--- src/rtl/noc_pkg.sv ---
// noc_pkg: shared NoC packet layout and sizing, used by the arbiter and the PEs.
package noc_pkg;
    localparam int NUM_PORTS   = 4;
    localparam int PKT_W       = 8;
    localparam int SRC_W       = 2;
    localparam int SRC_MSB     = 7;
    localparam int SRC_LSB     = 6;
    localparam int DEST_MSB    = 5;
    localparam int DEST_LSB    = 4;
    localparam int PAYLOAD_MSB = 3;
    localparam int PAYLOAD_LSB = 0;

    typedef struct packed {
        logic [SRC_MSB-SRC_LSB:0]         src;
        logic [DEST_MSB-DEST_LSB:0]       dest;
        logic [PAYLOAD_MSB:PAYLOAD_LSB]   payload;
    } pkt_t;
endpackage

--- src/rtl/rr_pick.sv ---
// rr_pick: combinational rotating-priority picker; scans upward from last+1.
module rr_pick
    import noc_pkg::*;
(
    input  logic [NUM_PORTS-1:0] req,
    input  logic [SRC_W-1:0]     last,
    output logic [NUM_PORTS-1:0] grant,
    output logic [SRC_W-1:0]     idx,
    output logic                 any
);
    logic [SRC_W-1:0] p;

    always_comb begin
        grant = '0;
        idx   = last;
        any   = 1'b0;
        p     = last;
        // Offset NUM_PORTS wraps back to last itself, so it has lowest priority.
        for (int k = 1; k <= NUM_PORTS; k++) begin
            p = last + SRC_W'(k);
            if (!any && req[p]) begin
                any      = 1'b1;
                idx      = p;
                grant[p] = 1'b1;
            end
        end
    end
endmodule

--- src/rtl/noc_rr_arbiter.sv ---
// noc_rr_arbiter: round-robin N:1 packet arbiter into a shared FIFO with source check.
// Optional NOC_ARB_STATS_EN adds per-port good-grant counters (stat_sel/stat_count).
module noc_rr_arbiter #(
    parameter int NUM_PORTS = noc_pkg::NUM_PORTS,
    parameter int PKT_W     = noc_pkg::PKT_W
) (
    input  logic                       clk,
    input  logic                       rst_n,
    input  logic [NUM_PORTS-1:0]       req_valid,
    input  logic [NUM_PORTS*PKT_W-1:0] req_packet,
    output logic [NUM_PORTS-1:0]       req_ready,
    input  logic                       fifo_full,
    output logic                       fifo_wr_en,
    output logic [PKT_W-1:0]           fifo_packet,
    output logic                       src_err,
    output logic [7:0]                 err_count,
    output logic                       busy
`ifdef NOC_ARB_STATS_EN
    ,
    input  logic [1:0]                 stat_sel,
    output logic [7:0]                 stat_count
`endif
);
    logic                         out_valid;
    logic [PKT_W-1:0]             out_pkt;
    logic [noc_pkg::SRC_W-1:0]    last_grant, win_idx;
    logic [NUM_PORTS-1:0]         win;
    logic                         win_any, accept_ok, hs, src_ok;
    noc_pkg::pkt_t                win_pkt;

    rr_pick u_pick (
        .req   (req_valid),
        .last  (last_grant),
        .grant (win),
        .idx   (win_idx),
        .any   (win_any)
    );

    assign fifo_wr_en  = out_valid && !fifo_full;
    assign fifo_packet = out_pkt;
    assign accept_ok   = !out_valid || fifo_wr_en;
    assign req_ready   = accept_ok ? win : '0;
    assign hs          = win_any && accept_ok;
    assign win_pkt     = req_packet[win_idx*PKT_W +: PKT_W];
    assign src_ok      = win_pkt.src == win_idx;
    assign busy        = out_valid || |req_valid;

    always_ff @(posedge clk or negedge rst_n) begin
        if (!rst_n) begin
            out_valid  <= 1'b0;
            out_pkt    <= '0;
            last_grant <= '1;
            src_err    <= 1'b0;
            err_count  <= '0;
        end else begin
            if (hs) last_grant <= win_idx;
            src_err <= hs && !src_ok;
            if (hs && !src_ok && err_count != 8'hFF) err_count <= err_count + 8'd1;
            // A same-cycle good handshake reloads the buffer as it drains.
            if (hs && src_ok) begin
                out_valid <= 1'b1;
                out_pkt   <= win_pkt;
            end else if (fifo_wr_en) begin
                out_valid <= 1'b0;
            end
        end
    end

`ifdef NOC_ARB_STATS_EN
    logic [7:0] stat_cnt [NUM_PORTS];

    always_ff @(posedge clk or negedge rst_n) begin
        if (!rst_n) begin
            for (int i = 0; i < NUM_PORTS; i++) stat_cnt[i] <= '0;
        end else if (hs && src_ok && stat_cnt[win_idx] != 8'hFF) begin
            stat_cnt[win_idx] <= stat_cnt[win_idx] + 8'd1;
        end
    end

    assign stat_count = stat_cnt[stat_sel];
`endif
endmodule

--- config.mk ---
export PLATFORM = asap7
export DESIGN_NAME = noc_rr_arbiter
export DESIGN_NICKNAME = d
export VERILOG_FILES = /design/src/rtl/noc_pkg.sv /design/src/rtl/rr_pick.sv /design/src/rtl/noc_rr_arbiter.sv
export SDC_FILE = /design/constraint.sdc
export NUM_CORES = 1
export LEC_CHECK = 0
export BUFFER_PORTS_ARGS = -buffer_cell BUFx2_ASAP7_75t_R
export CAP_MARGIN = 15
export CORE_ASPECT_RATIO = 1.2
export CORE_MARGIN = 1.2
export CORE_UTILIZATION = 50
export CORNER = TC
export CTS_BUF_LIST = BUFx8_ASAP7_75t_R
export DETAILED_ROUTE_END_ITERATION = 10
export PLACE_DENSITY = 0.8
export SLEW_MARGIN = 30
export SYNTH_ARGS = -nofsm -noshare
export SYNTH_HDL_FRONTEND = slang
export SYNTH_HIERARCHICAL = 1
export SYNTH_MINIMUM_KEEP_SIZE = 0
export SYNTH_SLANG_ARGS = --single-unit
--- constraint.sdc ---
# times in ps, capacitances in fF
create_clock -name clk -period 400 [get_ports clk]
set_clock_uncertainty 10 [all_clocks]
set_input_delay 80 -clock clk [delete_from_list [all_inputs] [get_ports clk]]
set_output_delay 80 -clock clk [all_outputs]
set_load 2 [all_outputs]
## Word-level counts from Yosys, hierarchy flattened

Index checks and enable logic that the tools add are counted.

| operators by class | value |
|---|---|
| add/sub/neg operators | 4 |
| bitwise logic cells | 3 |
| reductions and logical operators | 22 |
| $lt $le $gt $ge | 8 |
| multipliers | 0 |
| muxes and demuxes | 31 |
| divide/modulo/power cells | 0 |
| shift-type cells | 1 |
| equality and inequality tests | 2 |

Operators with widths:

| operator | count |
|---|---|
| $shiftx 32x6->8 | 1 |
| $mux 4 | 5 |
| $mux 1 | 14 |
| $logic_and 1x1->1 | 12 |
| $lt 2x3->1 const B | 4 |
| $or 4x4->4 | 3 |
| $add 8x1->8 const B | 1 |
| $bmux 1 s2 | 4 |
| $demux 1 s2 | 4 |
| $ge 2x1->1 const B | 4 |
| $mux 2 | 4 |
| $ne 8x8->1 const B | 1 |
| $logic_not 1->1 | 6 |
| $add 2x2->2 const B | 2 |
| $reduce_or 4->1 | 1 |
| $add 2x1->2 const B | 1 |
| $eq 2x2->1 | 1 |
| $logic_or 1x1->1 | 2 |
| $reduce_bool 2->1 | 1 |

| word-level totals | value |
|---|---|
| register bits after elaboration | 20 |
| bits in read-only memories | 0 |
| input port bits | 39 |
| bits in latches | 0 |
| word-level logic and storage cells | 76 |
| memories kept | 0 |
| output and inout bits | 23 |
| memory bits (writable) | 0 |

## Longest topological paths before layout

Gate-level depths: netlist of run 1.

| depth | value |
|---|---|
| word-level depth | 18 |
| depth in mapped cells | 13 |
| gate-level depth less buffers | 10 |

## Hierarchy

The synthesis of run 1 kept the hierarchy.

By module, submodules not included:

| module | area each (um^2) | cells each | seq. area each (um^2) | times used |
|---|---|---|---|---|
| noc_rr_arbiter | 19.873 | 161 | 7.582 | 1 |
| rr_pick | 2.989 | 30 | 0.000 | 1 |

## Least setup slack after synthesis of run 1

OpenSTA, ideal clock, no wires.

| timing path | value |
|---|---|
| path type | register -> register |
| from | register last_grant[1] (netlist bit) |
| to | register err_count[0] |
| path slack | 25.4 ps |
| library setup time | 27.9 ps |
| clock period less this slack | 374.6 ps |
| buffers on the path | 3 |
| stages on the path, launching flop included | 14 |
| required time | 362.1 ps |
| arrival | 336.6 ps |
| cells stage by stage | DFFASRHQNx1 > INVx1 > BUFx6f > INVx5 > AO22x1 > AO32x1 > AO21x2 > INVx1 > OR4x1 > OA211x2 > BUFx6f > BUFx12f > AND3x1 > XNOR2x1 |

| on the way | value |
|---|---|
| longest elaborated chain between the ends | 18 |
| elaborated cells between the ends (all ways) | 31 |
| classes of those cells | add/sub: 3; eq/ne: 1; shift: 1; mux: 16; reduce/logical: 10 |

Ends and longest elaborated chain:

| element | RTL line | text |
|---|---|---|
| from (decl) | noc_rr_arbiter.sv:26 | `logic [noc_pkg::SRC_W-1:0] last_grant, win_idx;` |
| from (signal assigned) | noc_rr_arbiter.sv:56 | `if (hs) last_grant <= win_idx;` |
| $add 2x1->2 | rr_pick.sv:20 | `p = last + SRC_W'(k);` |
| $bmux 1 s2 | rr_pick.sv:21 | `if (!any && req[p]) begin` |
| $mux 1 (not written as such) | rr_pick.sv:21 |  |
| $mux 1 | rr_pick.sv:21 |  |
| $logic_not 1->1 | rr_pick.sv:21 |  |
| $logic_and 1x1->1 | rr_pick.sv:21 |  |
| $mux 1 | rr_pick.sv:21 |  |
| $logic_not 1->1 | rr_pick.sv:21 |  |
| (+2 left out) | - |  |
| $logic_not 1->1 | rr_pick.sv:21 |  |
| $logic_and 1x1->1 | rr_pick.sv:21 |  |
| $mux 2 * | rr_pick.sv:21 |  |
| via win_idx, one bit | noc_rr_arbiter.sv:26 |  |
| $shiftx 32x6->8 | noc_rr_arbiter.sv:44 | `assign win_pkt = req_packet[win_idx*PKT_W +: PKT_W];` |
| $eq 2x2->1 * | noc_rr_arbiter.sv:45 | `assign src_ok = win_pkt.src == win_idx;` |
| $logic_not 1->1 * | noc_rr_arbiter.sv:58 | `if (hs && !src_ok && err_count != 8'hFF) err_count <= err_count + 8'd1;` |
| $logic_and 1x1->1 * (2 in series) | noc_rr_arbiter.sv:58 |  |
| to (signal assigned) | noc_rr_arbiter.sv:58 |  |
| to (decl) | noc_rr_arbiter.sv:16 | `output logic [7:0] err_count,` |

The timed path passes the listed nets; every way through them passes the cells marked *. The select of a mux whose other input is x is not followed.
A chain may end at the register's enable or synchronous reset.

## Worst setup path in the final report of run 1

| timing path | value |
|---|---|
| from | register last_grant[1] (netlist bit) |
| to | register out_pkt[5] (netlist: fifo_packet[5]) |

| on the way | value |
|---|---|
| longest elaborated chain between the ends | 16 |
| elaborated cells between the ends (all ways) | 29 |
| classes of those cells | add/sub: 3; eq/ne: 1; shift: 1; mux: 16; reduce/logical: 8 |

Ends and longest elaborated chain:

| element | RTL line | text |
|---|---|---|
| $add 2x1->2 | rr_pick.sv:20 |  |
| $bmux 1 s2 | rr_pick.sv:21 |  |
| $mux 1 (not written as such) | rr_pick.sv:21 |  |
| $mux 1 | rr_pick.sv:21 |  |
| $logic_not 1->1 | rr_pick.sv:21 |  |
| $logic_and 1x1->1 | rr_pick.sv:21 |  |
| $mux 1 | rr_pick.sv:21 |  |
| $logic_not 1->1 | rr_pick.sv:21 |  |
| $logic_and 1x1->1 | rr_pick.sv:21 |  |
| $mux 1 | rr_pick.sv:21 |  |
| $logic_not 1->1 | rr_pick.sv:21 |  |
| $logic_and 1x1->1 | rr_pick.sv:21 |  |
| $mux 2 * | rr_pick.sv:21 |  |
| via win_idx, one bit | noc_rr_arbiter.sv:26 |  |
| $shiftx 32x6->8 | noc_rr_arbiter.sv:44 |  |
| $eq 2x2->1 | noc_rr_arbiter.sv:45 |  |
| $logic_and 1x1->1 | noc_rr_arbiter.sv:60 | `if (hs && src_ok) begin` |
| to (signal assigned) | noc_rr_arbiter.sv:62 | `out_pkt <= win_pkt;` |
| to (decl) | noc_rr_arbiter.sv:25 | `logic [PKT_W-1:0] out_pkt;` |

Marked as above.

==> run metrics, run 1 <==
status completed; Worst path max stage delay 55 ps; initial DRC count 24; postcts setup bufs 0; final instance count without filler cells approximately 340; Synth Instances 191; maximum number of pins on one net before global-route repair 28; most common cell in the synthesized netlist INVx1; Std-Cell Rows 26; P_int 0.302 mW; clk sinks 20; switching power 0.201 mW; drc violations 0; post-CTS resize count 0; # H-tree levels 1; CTS buffer count 3; CP bufs+invs 3; Reg area 7.58 um2; First-pass DRT Iterations 2; startpoint types flop; Initial Util 53.4%; leak pwr around 22 nW; Clk pwr share 10.6%; global route overflow 0; synthesized cell area 22.9 um2; Power per Cell Area approximately 16000 nW/um2; #FFs+latches synth 20; via count 1974; worst-path maximum fanout 8; count of final hold-check violations 0; top post-synthesis cells by count INVx1 (45), DFFASRHQNx1 (20), NAND2x1 (18); die extent in x 8.57 um; vias in the first global route roughly 1900; dpl cells ~330; Setup CP Type flop to flop; fraction of layout cells with a size suffix above 1 43.5%; routed len/inst 1.44 um; CP Data Required Time between 400 and 500 ps; Comb power frac 63.1%; R2R Setup Slk about 13 ps; Sw Share 40.0%; gpl congestion 0.480; Synth top area share 33.2%; largest buffer count on any clock path 2; Post-Route WL 486 um; Seq/Total Area, Yosys roughly a third; Worst IR Drop VDD 3720 uV; post-DP HPWL 412 um; FFs w/ async S/R, synth 100%; Die H 9.81 um; Max Fclk 2590 MHz; Final #Nets about 330; RSZ-0062 raised after global routing false; DRT antenna net count 0; antenna diode count 0; Flop pwr share 26.4%; fin. max-slew vios 0; Multi-input gate area 12.1 um2; worst hold path class input port to async pin; cell area after layout ~31 um2; Crit path top cell by count INVx1; Post-synth top flop DFFASRHQNx1; final setup TNS 0 ps; PortBufs 61; clock-pin slew on the worst setup and hold paths roughly 15 ps; Critical-path top delay cell DFFASRHQNx1; top cell type by total area after synthesis DFFASRHQNx1; GRT Util Overall roughly 7.3%; Top delay family on crit path compound AO/OA/AOI/OAI gates; Syn-to-layout area delta 35.8%; max cap viols 0; relative slew slack 71.3%; Fill cells 268; Ys Warns 33; WHS ~37 ps; Tcrit/Tclk final 96.7%; Arr. time, crit path 403 ps; worst slew pin tran 91.8 ps; DR vias/cell roughly 5.9; CTS tree done; root buffer cell BUFx8; placed instance area 30.4 um2; endpoints failing setup 0; core area roughly 43 um2; top post-synthesis cells by area DFFASRHQNx1 (33%), INVx1 (8.6%), OA211x2 (8.2%); Final Critical Period 387 ps; IO Pins 62; die area 84.1 um2; CTS Hold Bufs 0; Cell variety after synth 32; total power 0.503 mW; syn avg cell area 0.120 um2; CP cell instances INVx1 -> NAND2x1 -> AO32x1 -> AOI21x1 -> INVx1 -> AO221x1 -> OA211x2 -> BUFx3 -> OR4x1 -> OAI21x1; Worst-Skew Late Latency 44 ps; Crit. End Element flop; first-pass GRT wire length 828 um
==> power groups by stage <==
stage,Clock [mW],Combinational [mW],Sequential [mW]
finish,0.0531,0.318,0.133
global route,0.0551,0.336,0.135
CTS,0.0535,0.320,0.133
detailed placement,0,0.319,0.134
global placement,0,0.316,0.134
floorplan,0,0.260,0.130
==> worst reg2reg max path: cells and delay by family (launching register included) <==
| family | cells | stage delay (ps) |
|---|---|---|
| simple gates | 2 | 60 |
| buf+inv | 3 | 88 |
| flops | 1 | 55 |
| compound gates | 5 | 156 |
==> cell families (layout without fill, tap and decap cells) <==
family | count (synthesis) | count (layout) | synth area share, %
flip-flops | 20 | 20 | 33.2
other | 1 | 20 | 0.191
buffers and inverters | 55 | 130 | 13.8
AO/OA/AOI/OAI | 47 | 47 | 23.3
XOR/XNOR | 6 | 6 | 4.34
AND/OR/NAND/NOR | 62 | 62 | 25.3
==> layer usage <==
layer / share of wire, % / GRT usage (%) / vias up / wire [um]
M1: - / - / 800 / -
M2: 35 / 14.8 / 1032 / 172
M3: 49 / 14.4 / 117 / 236
M4: 12 / 3.72 / 25 / 56
M5: 4.1 / 2.64 / 0 / 20
M6: 0 / 0 / 0 / 0
M7: 0 / 0 / - / 0
==> cell type report <==
cell class,count,area share [%]
clock buffers,4,2.25
inverters,46,6.67
multi-input cells,115,38.9
flip-flops and latches,20,24.4
well taps,52,4.88
tie cells,20,2.82
repair buffers,80,20.0
==> flip-flops by register name (all words and copies together) (netlist names) <==
| register | cells |
|---|---|
| fifo_packet | 8 |
| err_count | 8 |
| out_valid | 1 |
| src_err | 1 |
| last_grant | 2 |
==> placed cells by master, fill, tap and decap left out, types with 2 or more instances in the layout <==
master	Yosys	layout
XNOR2x1	2	2
NOR2x1	6	6
AND4x1	6	6
TIEHIx1	1	20
INVx1	45	45
AO32x1	2	2
DFFASRHQNx1	20	20
NAND2x1	18	18
XNOR2x2	4	4
OA211x2	16	16
OA21x2	3	3
OR2x2	2	2
AO22x1	3	3
AND2x2	12	12
BUFx8	0	4
AOI21x1	2	2
BUFx6f	3	2
OR3x1	4	4
OR4x1	10	10
BUFx2	4	61
OAI21x1	7	7
BUFx3	1	17
AO21x1	10	10
==> final timing paths <==
| path | startpoint | endpoint | depth (start not counted) |
|---|---|---|---|
| max | last_grant[1] | fifo_packet[5] | 10 |
| min | rst_n | src_err | 1 |
| max reg2reg | last_grant[1] | fifo_packet[5] | 10 |
| min reg2reg | fifo_packet[7] | fifo_packet[7] | 1 |
| max in group asynchronous | rst_n | last_grant[1] | 1 |
| min in group clk | fifo_packet[7] | fifo_packet[7] | 1 |
==> stage by stage <==
step	util, %	setup WS [ps]
floorplan	-	25.4
global placement	70.9	0.880
detailed placement	70.9	-2.38
CTS	72.5	14.2
global route	72.5	1.64
finish	72.5	13.2
(Power assumes the default switching activity.)
==> run 2: changes to the inputs <==
--- a/config.mk
+++ b/config.mk
@@ -13,7 +13,8 @@
 export CORNER = TC
 export CTS_BUF_LIST = BUFx8_ASAP7_75t_R
 export DETAILED_ROUTE_END_ITERATION = 10
-export PLACE_DENSITY = 0.8
+export MAX_ROUTING_LAYER = M5
+export PLACE_DENSITY = 0.86
 export SLEW_MARGIN = 30
 export SYNTH_ARGS = -nofsm -noshare
 export SYNTH_HDL_FRONTEND = slang
==> run 2 against run 1 <==
Against the previous run:
- count of clock-buffer cells in the layout did not move
- critical path type unchanged
- largest power group unchanged
- power rose by 0.19%
- first-iteration DRC count rose by 50%
- die area did not move
==> run metrics, run 2 (synthesis gave the netlist of run 1 again) <==
vias in the first global route 1877 (was 1907); dpl cells 327 (was 333); first-pass GRT wire length 795 um (was 828 um); Fill cells 244 (was 268); Crit. End Element flop (unchanged); Std-Cell Rows 26 (unchanged); largest buffer count on any clock path 2 (unchanged); status completed (unchanged); Crit path top cell by count OR4x1 (was INVx1); CTS Hold Bufs 0 (unchanged); Syn-to-layout area delta 33.6% (was 35.8%); CP cell instances INVx1 -> NAND2x1 -> AO32x1 -> AOI21x1 -> BUFx3 -> OR4x1 -> OA211x2 -> BUFx6f -> OR4x1 -> OAI21x1 (was INVx1 -> NAND2x1 -> AO32x1 -> AOI21x1 -> INVx1 -> AO221x1 -> OA211x2 -> BUFx3 -> OR4x1 -> OAI21x1); leak pwr 21.2 nW (was 21.9 nW); global route overflow 0 (unchanged); GRT Util Overall 9.13% (was 7.29%); count of final hold-check violations 0 (unchanged); wl on M2 186 um (was 172 um); Critical-path top delay cell DFFASRHQNx1 (unchanged); gpl congestion 0.525 (was 0.480); CTS buffer count 3 (unchanged); Max Fclk 2640 MHz (was 2590 MHz); IO Pins 62 (unchanged); maximum number of pins on one net before global-route repair 29 (was 28); drc violations 0 (unchanged); DR vias/cell 5.89 (was 5.86); post-DP HPWL 402 um (was 412 um); worst-path maximum fanout 7 (was 8); final setup TNS 0 ps (unchanged); Setup CP Type flop to flop (unchanged); Tcrit/Tclk final 94.8% (was 96.7%); startpoint types flop (unchanged); PortBufs 61 (unchanged); core area 42.8 um2 (unchanged); Top delay family on crit path compound AO/OA/AOI/OAI gates (unchanged); Worst path max stage delay 54 ps (was 55 ps); Post-Route WL 478 um (was 486 um); M4 WL 38 um (was 56 um); die area 84.1 um2 (unchanged); most frequent cells in the layout BUFx2 (61), INVx1 (44), DFFASRHQNx1 (20), TIEHIx1 (20), NAND2x1 (18) (was BUFx2 (61), INVx1 (45), DFFASRHQNx1 (20), TIEHIx1 (20), NAND2x1 (18)); clock-pin slew on the worst setup and hold paths 15 ps (about the same); post-CTS resize count 0 (unchanged); CP bufs+invs 3 (unchanged); RSZ-0062 raised after global routing false (unchanged); DRT antenna net count 0 (unchanged); max cap viols 0 (unchanged); root buffer cell BUFx8 (unchanged); Final #Nets 319 (was 325); Die H 9.81 um (unchanged); Initial Util 53.4% (unchanged); postcts setup bufs 0 (unchanged); clk sinks 20 (unchanged); commonest non-fill, non-tap cell in the layout BUFx2 (unchanged); fraction of layout cells with a size suffix above 1 42.7% (was 43.5%); relative slew slack 69.4% (was 71.3%); via count 1950 (was 1974); # H-tree levels 1 (unchanged); CP Data Required Time 416 ps (about the same); Final Critical Period 379 ps (was 387 ps); endpoints failing setup 0 (unchanged); fin. max-slew vios 0 (unchanged); final core occ 71.3% (was 72.5%); First-pass DRT Iterations 3 (was 2); CTS tree done (unchanged); Arr. time, crit path 395 ps (was 403 ps); antenna diode count 0 (unchanged); worst slew pin tran 97.9 ps (was 91.8 ps); worst hold path class input port to async pin (unchanged); final instance count without filler cells 331 (was 337); Worst-Skew Late Latency 45 ps (was 44 ps); routed len/inst 1.44 um (about the same); initial DRC count 36 (was 24); die extent in x 8.57 um (unchanged); M3 routed WL 222 um (was 236 um); Worst IR Drop VDD 4080 uV (was 3720 uV); Power per Cell Area 16500 nW/um2 (was 16200 nW/um2)
-- run 2: cell types whose count changed in the layout (fill, tap and decap cells not counted), sizes merged --
cell,previous run,this run
BUF,84,78
-- run 2: where the power goes --
part	leakage, nW	total [mW]	switching [mW]	internal [mW]
clock	0.955	0.0527	0.0189	0.0339
sequential	3.52	0.133	0.0271	0.106
combinational	16.8	0.318	0.156	0.162
-- run 2: metrics by stage --
stage / hold WS [ps] / setup WS (ps) / cell area (um2) / power (mW)
after floorplan: 43.3 / 25.4 / 23.7 / 0.391
after global placement: 47.1 / 4.63 / 29.8 / 0.449
after detailed placement: 47.5 / 0.599 / 29.8 / 0.453
after CTS: 36.4 / 12.6 / 30.5 / 0.505
after global routing: 37.7 / 5.85 / 30.5 / 0.525
final: 36.0 / 20.8 / 30.5 / 0.504
-- run 2: metal layers --
layer,track usage [%],share of wire (%)
M2,15.1,39
M3,13.7,46
M4,1.76,7.9
M5,3.73,6.5
M6,-,0
M7,-,0
-- run 2: final cells by class --
cell class	instances	area [um2]	share of cell area [%]
sequential	20	7.58	24.8
tap	52	1.52	4.96
timing repair buffer	74	5.70	18.7
multi-input combinational	115	12.1	39.6
tie	20	0.875	2.86
clock buffer	4	0.700	2.29
inverter	46	2.08	6.83
-- run 2: final timing paths --
path	depth (start not counted)	slack, ps	from	to
hold reg to reg	1	48	fifo_packet[2]	fifo_packet[2]
min in group clk	1	48	fifo_packet[2]	fifo_packet[2]
setup reg to reg	10	21	last_grant[1]	fifo_packet[3]
max in group asynchronous	1	298	rst_n	last_grant[0]
setup / recovery	10	21	last_grant[1]	fifo_packet[3]
hold / removal	1	36	rst_n	src_err
==> run 3: changes to the inputs <==
--- a/config.mk
+++ b/config.mk
@@ -14,7 +14,7 @@
 export CTS_BUF_LIST = BUFx8_ASAP7_75t_R
 export DETAILED_ROUTE_END_ITERATION = 10
 export MAX_ROUTING_LAYER = M5
-export PLACE_DENSITY = 0.86
+export PLACE_DENSITY_LB_ADDON = 0.15
 export SLEW_MARGIN = 30
 export SYNTH_ARGS = -nofsm -noshare
 export SYNTH_HDL_FRONTEND = slang
==> run 3 against run 2 <==
Against the previous run:
- die area stayed put
- cell area increased by 1.3%
- combinational power is 1% higher
- hold slack got worse by 1.8 ps
==> run metrics, run 3 (synthesis gave the netlist of run 1 again) <==
root buffer cell BUFx8 (unchanged); die extent in x 8.57 um (unchanged); relative slew slack 69.4% (about the same); commonest non-fill, non-tap cell in the layout BUFx2 (unchanged); fin. max-slew vios 0 (unchanged); endpoints failing setup 0 (unchanged); Worst-Skew Late Latency 44 ps (was 45 ps); Final #Nets 323 (was 319); Die H 9.81 um (unchanged); startpoint types flop (unchanged); Tcrit/Tclk final 92.6% (was 94.8%); most frequent cells in the layout BUFx2 (61), INVx1 (44), DFFASRHQNx1 (20), TIEHIx1 (20), NAND2x1 (18) (unchanged); antenna diode count 0 (unchanged); maximum number of pins on one net before global-route repair 29 (unchanged); DR vias/cell 5.87 (was 5.89); worst-path maximum fanout 9 (was 7); clock-pin slew on the worst setup and hold paths 15 ps (about the same); DRT antenna net count 0 (unchanged); pre-CTS setup slack 0.598 ps (was 0.599 ps); DR top layer M5 (unchanged); global route overflow 0 (unchanged); Std-Cell Rows 26 (unchanged); CTS buffer count 3 (unchanged); Max Fclk 2700 MHz (was 2640 MHz); First-pass DRT Iterations 2 (was 3); Initial Util 53.4% (unchanged); count of final hold-check violations 0 (unchanged); post-DP HPWL 406 um (was 402 um); Power per Cell Area 16400 nW/um2 (was 16500 nW/um2); Final Critical Period 370 ps (was 379 ps); R2R Setup Slk 30 ps (was 21 ps); initial DRC count 72 (was 36); Setup CP Type flop to flop (unchanged); status completed (unchanged); # H-tree levels 1 (unchanged); total power 0.508 mW (was 0.504 mW); core area 42.8 um2 (unchanged); drc violations 0 (unchanged); routed len/inst 1.41 um (was 1.44 um); wl on M2 181 um (was 186 um); leak pwr 21.8 nW (was 21.2 nW); Worst IR Drop VDD 3820 uV (was 4080 uV); GRT Util Overall 9.09% (was 9.13%); max cap viols 0 (unchanged); Arr. time, crit path 389 ps (was 395 ps); PortBufs 61 (unchanged); Syn-to-layout area delta 35.4% (was 33.6%); via count 1967 (was 1950); first-pass GRT wire length 805 um (was 795 um); die area 84.1 um2 (unchanged); CP Data Required Time 418 ps (was 416 ps); CTS tree done (unchanged); vias in the first global route 1895 (was 1877); Post-Route WL 471 um (was 478 um); Crit. End Element flop (unchanged); IO Pins 62 (unchanged); WHS 34.3 ps (was 36.0 ps); Setup WS post-layout 29.6 ps (was 20.8 ps); final core occ 72.3% (was 71.3%); worst hold path class input port to async pin (unchanged); final setup TNS 0 ps (unchanged); fraction of layout cells with a size suffix above 1 43.5% (was 42.7%); gpl congestion 0.527 (was 0.525); RSZ-0062 raised after global routing false (unchanged); M4 WL 37 um (was 38 um); Fill cells 260 (was 244); clk sinks 20 (unchanged); M3 routed WL 220 um (was 222 um); largest buffer count on any clock path 2 (unchanged); worst slew pin tran 98.1 ps (was 97.9 ps)
-- run 3: final cells by class --
class,count,area [um2],area share (%)
inverter,46,2.08,6.74
multi-input combinational,115,12.1,39.0
tap,52,1.52,4.90
timing repair buffer,78,6.11,19.7
tie,20,0.875,2.83
sequential,20,7.58,24.5
clock buffer,4,0.700,2.26
-- run 3: worst paths after layout --
check | from | to | cells after the start
hold / removal | rst_n | err_count[2] | 1
setup / recovery | last_grant[0] | fifo_packet[6] | 10
max in group asynchronous | rst_n | last_grant[0] | 1
min in group clk | fifo_packet[1] | fifo_packet[1] | 1
hold reg to reg | fifo_packet[1] | fifo_packet[1] | 1
setup reg to reg | last_grant[0] | fifo_packet[6] | 10
-- run 3: timing repair --
action / 4_1_cts / 5_1_grt
resized for setup: 0 / 1
hold buffers: 0 / 0
hold endpoints to repair: 0 / 0
endpoints found under the setup margin: 0 / 1
setup buffers: 0 / 0
-- run 3: worst max-delay path, stage by stage (launching register included) --
cell and delay (ps):
DFFASRHQNx1 54, INVx1 18, INVx1 25, AO32x1 33, AOI21x1 20, BUFx3 28
OR4x1 36, OA211x2 49, BUFx3 27, NOR2x2 24, OA21x2 31
-- run 3: report_power, final --
part           switching, mW  total [mW]  internal, mW
logic                  0.156       0.322         0.166
registers             0.0275       0.134         0.106
clock network         0.0186      0.0525        0.0339
-- run 3: per-stage QoR --
step / cells / instance area, um2
after global routing: 335 / 31.0
after floorplan: 210 / 23.7
final: 335 / 31.0
after CTS: 335 / 30.9
after detailed placement: 331 / 30.2
after global placement: 331 / 30.2
-- run 3: metal layers --
metal	vias up	track usage [%]
M5	0	3.28
M1	795	-
M6	0	-
M3	123	13.8
M4	32	1.43
M7	-	-
M2	1017	15.5
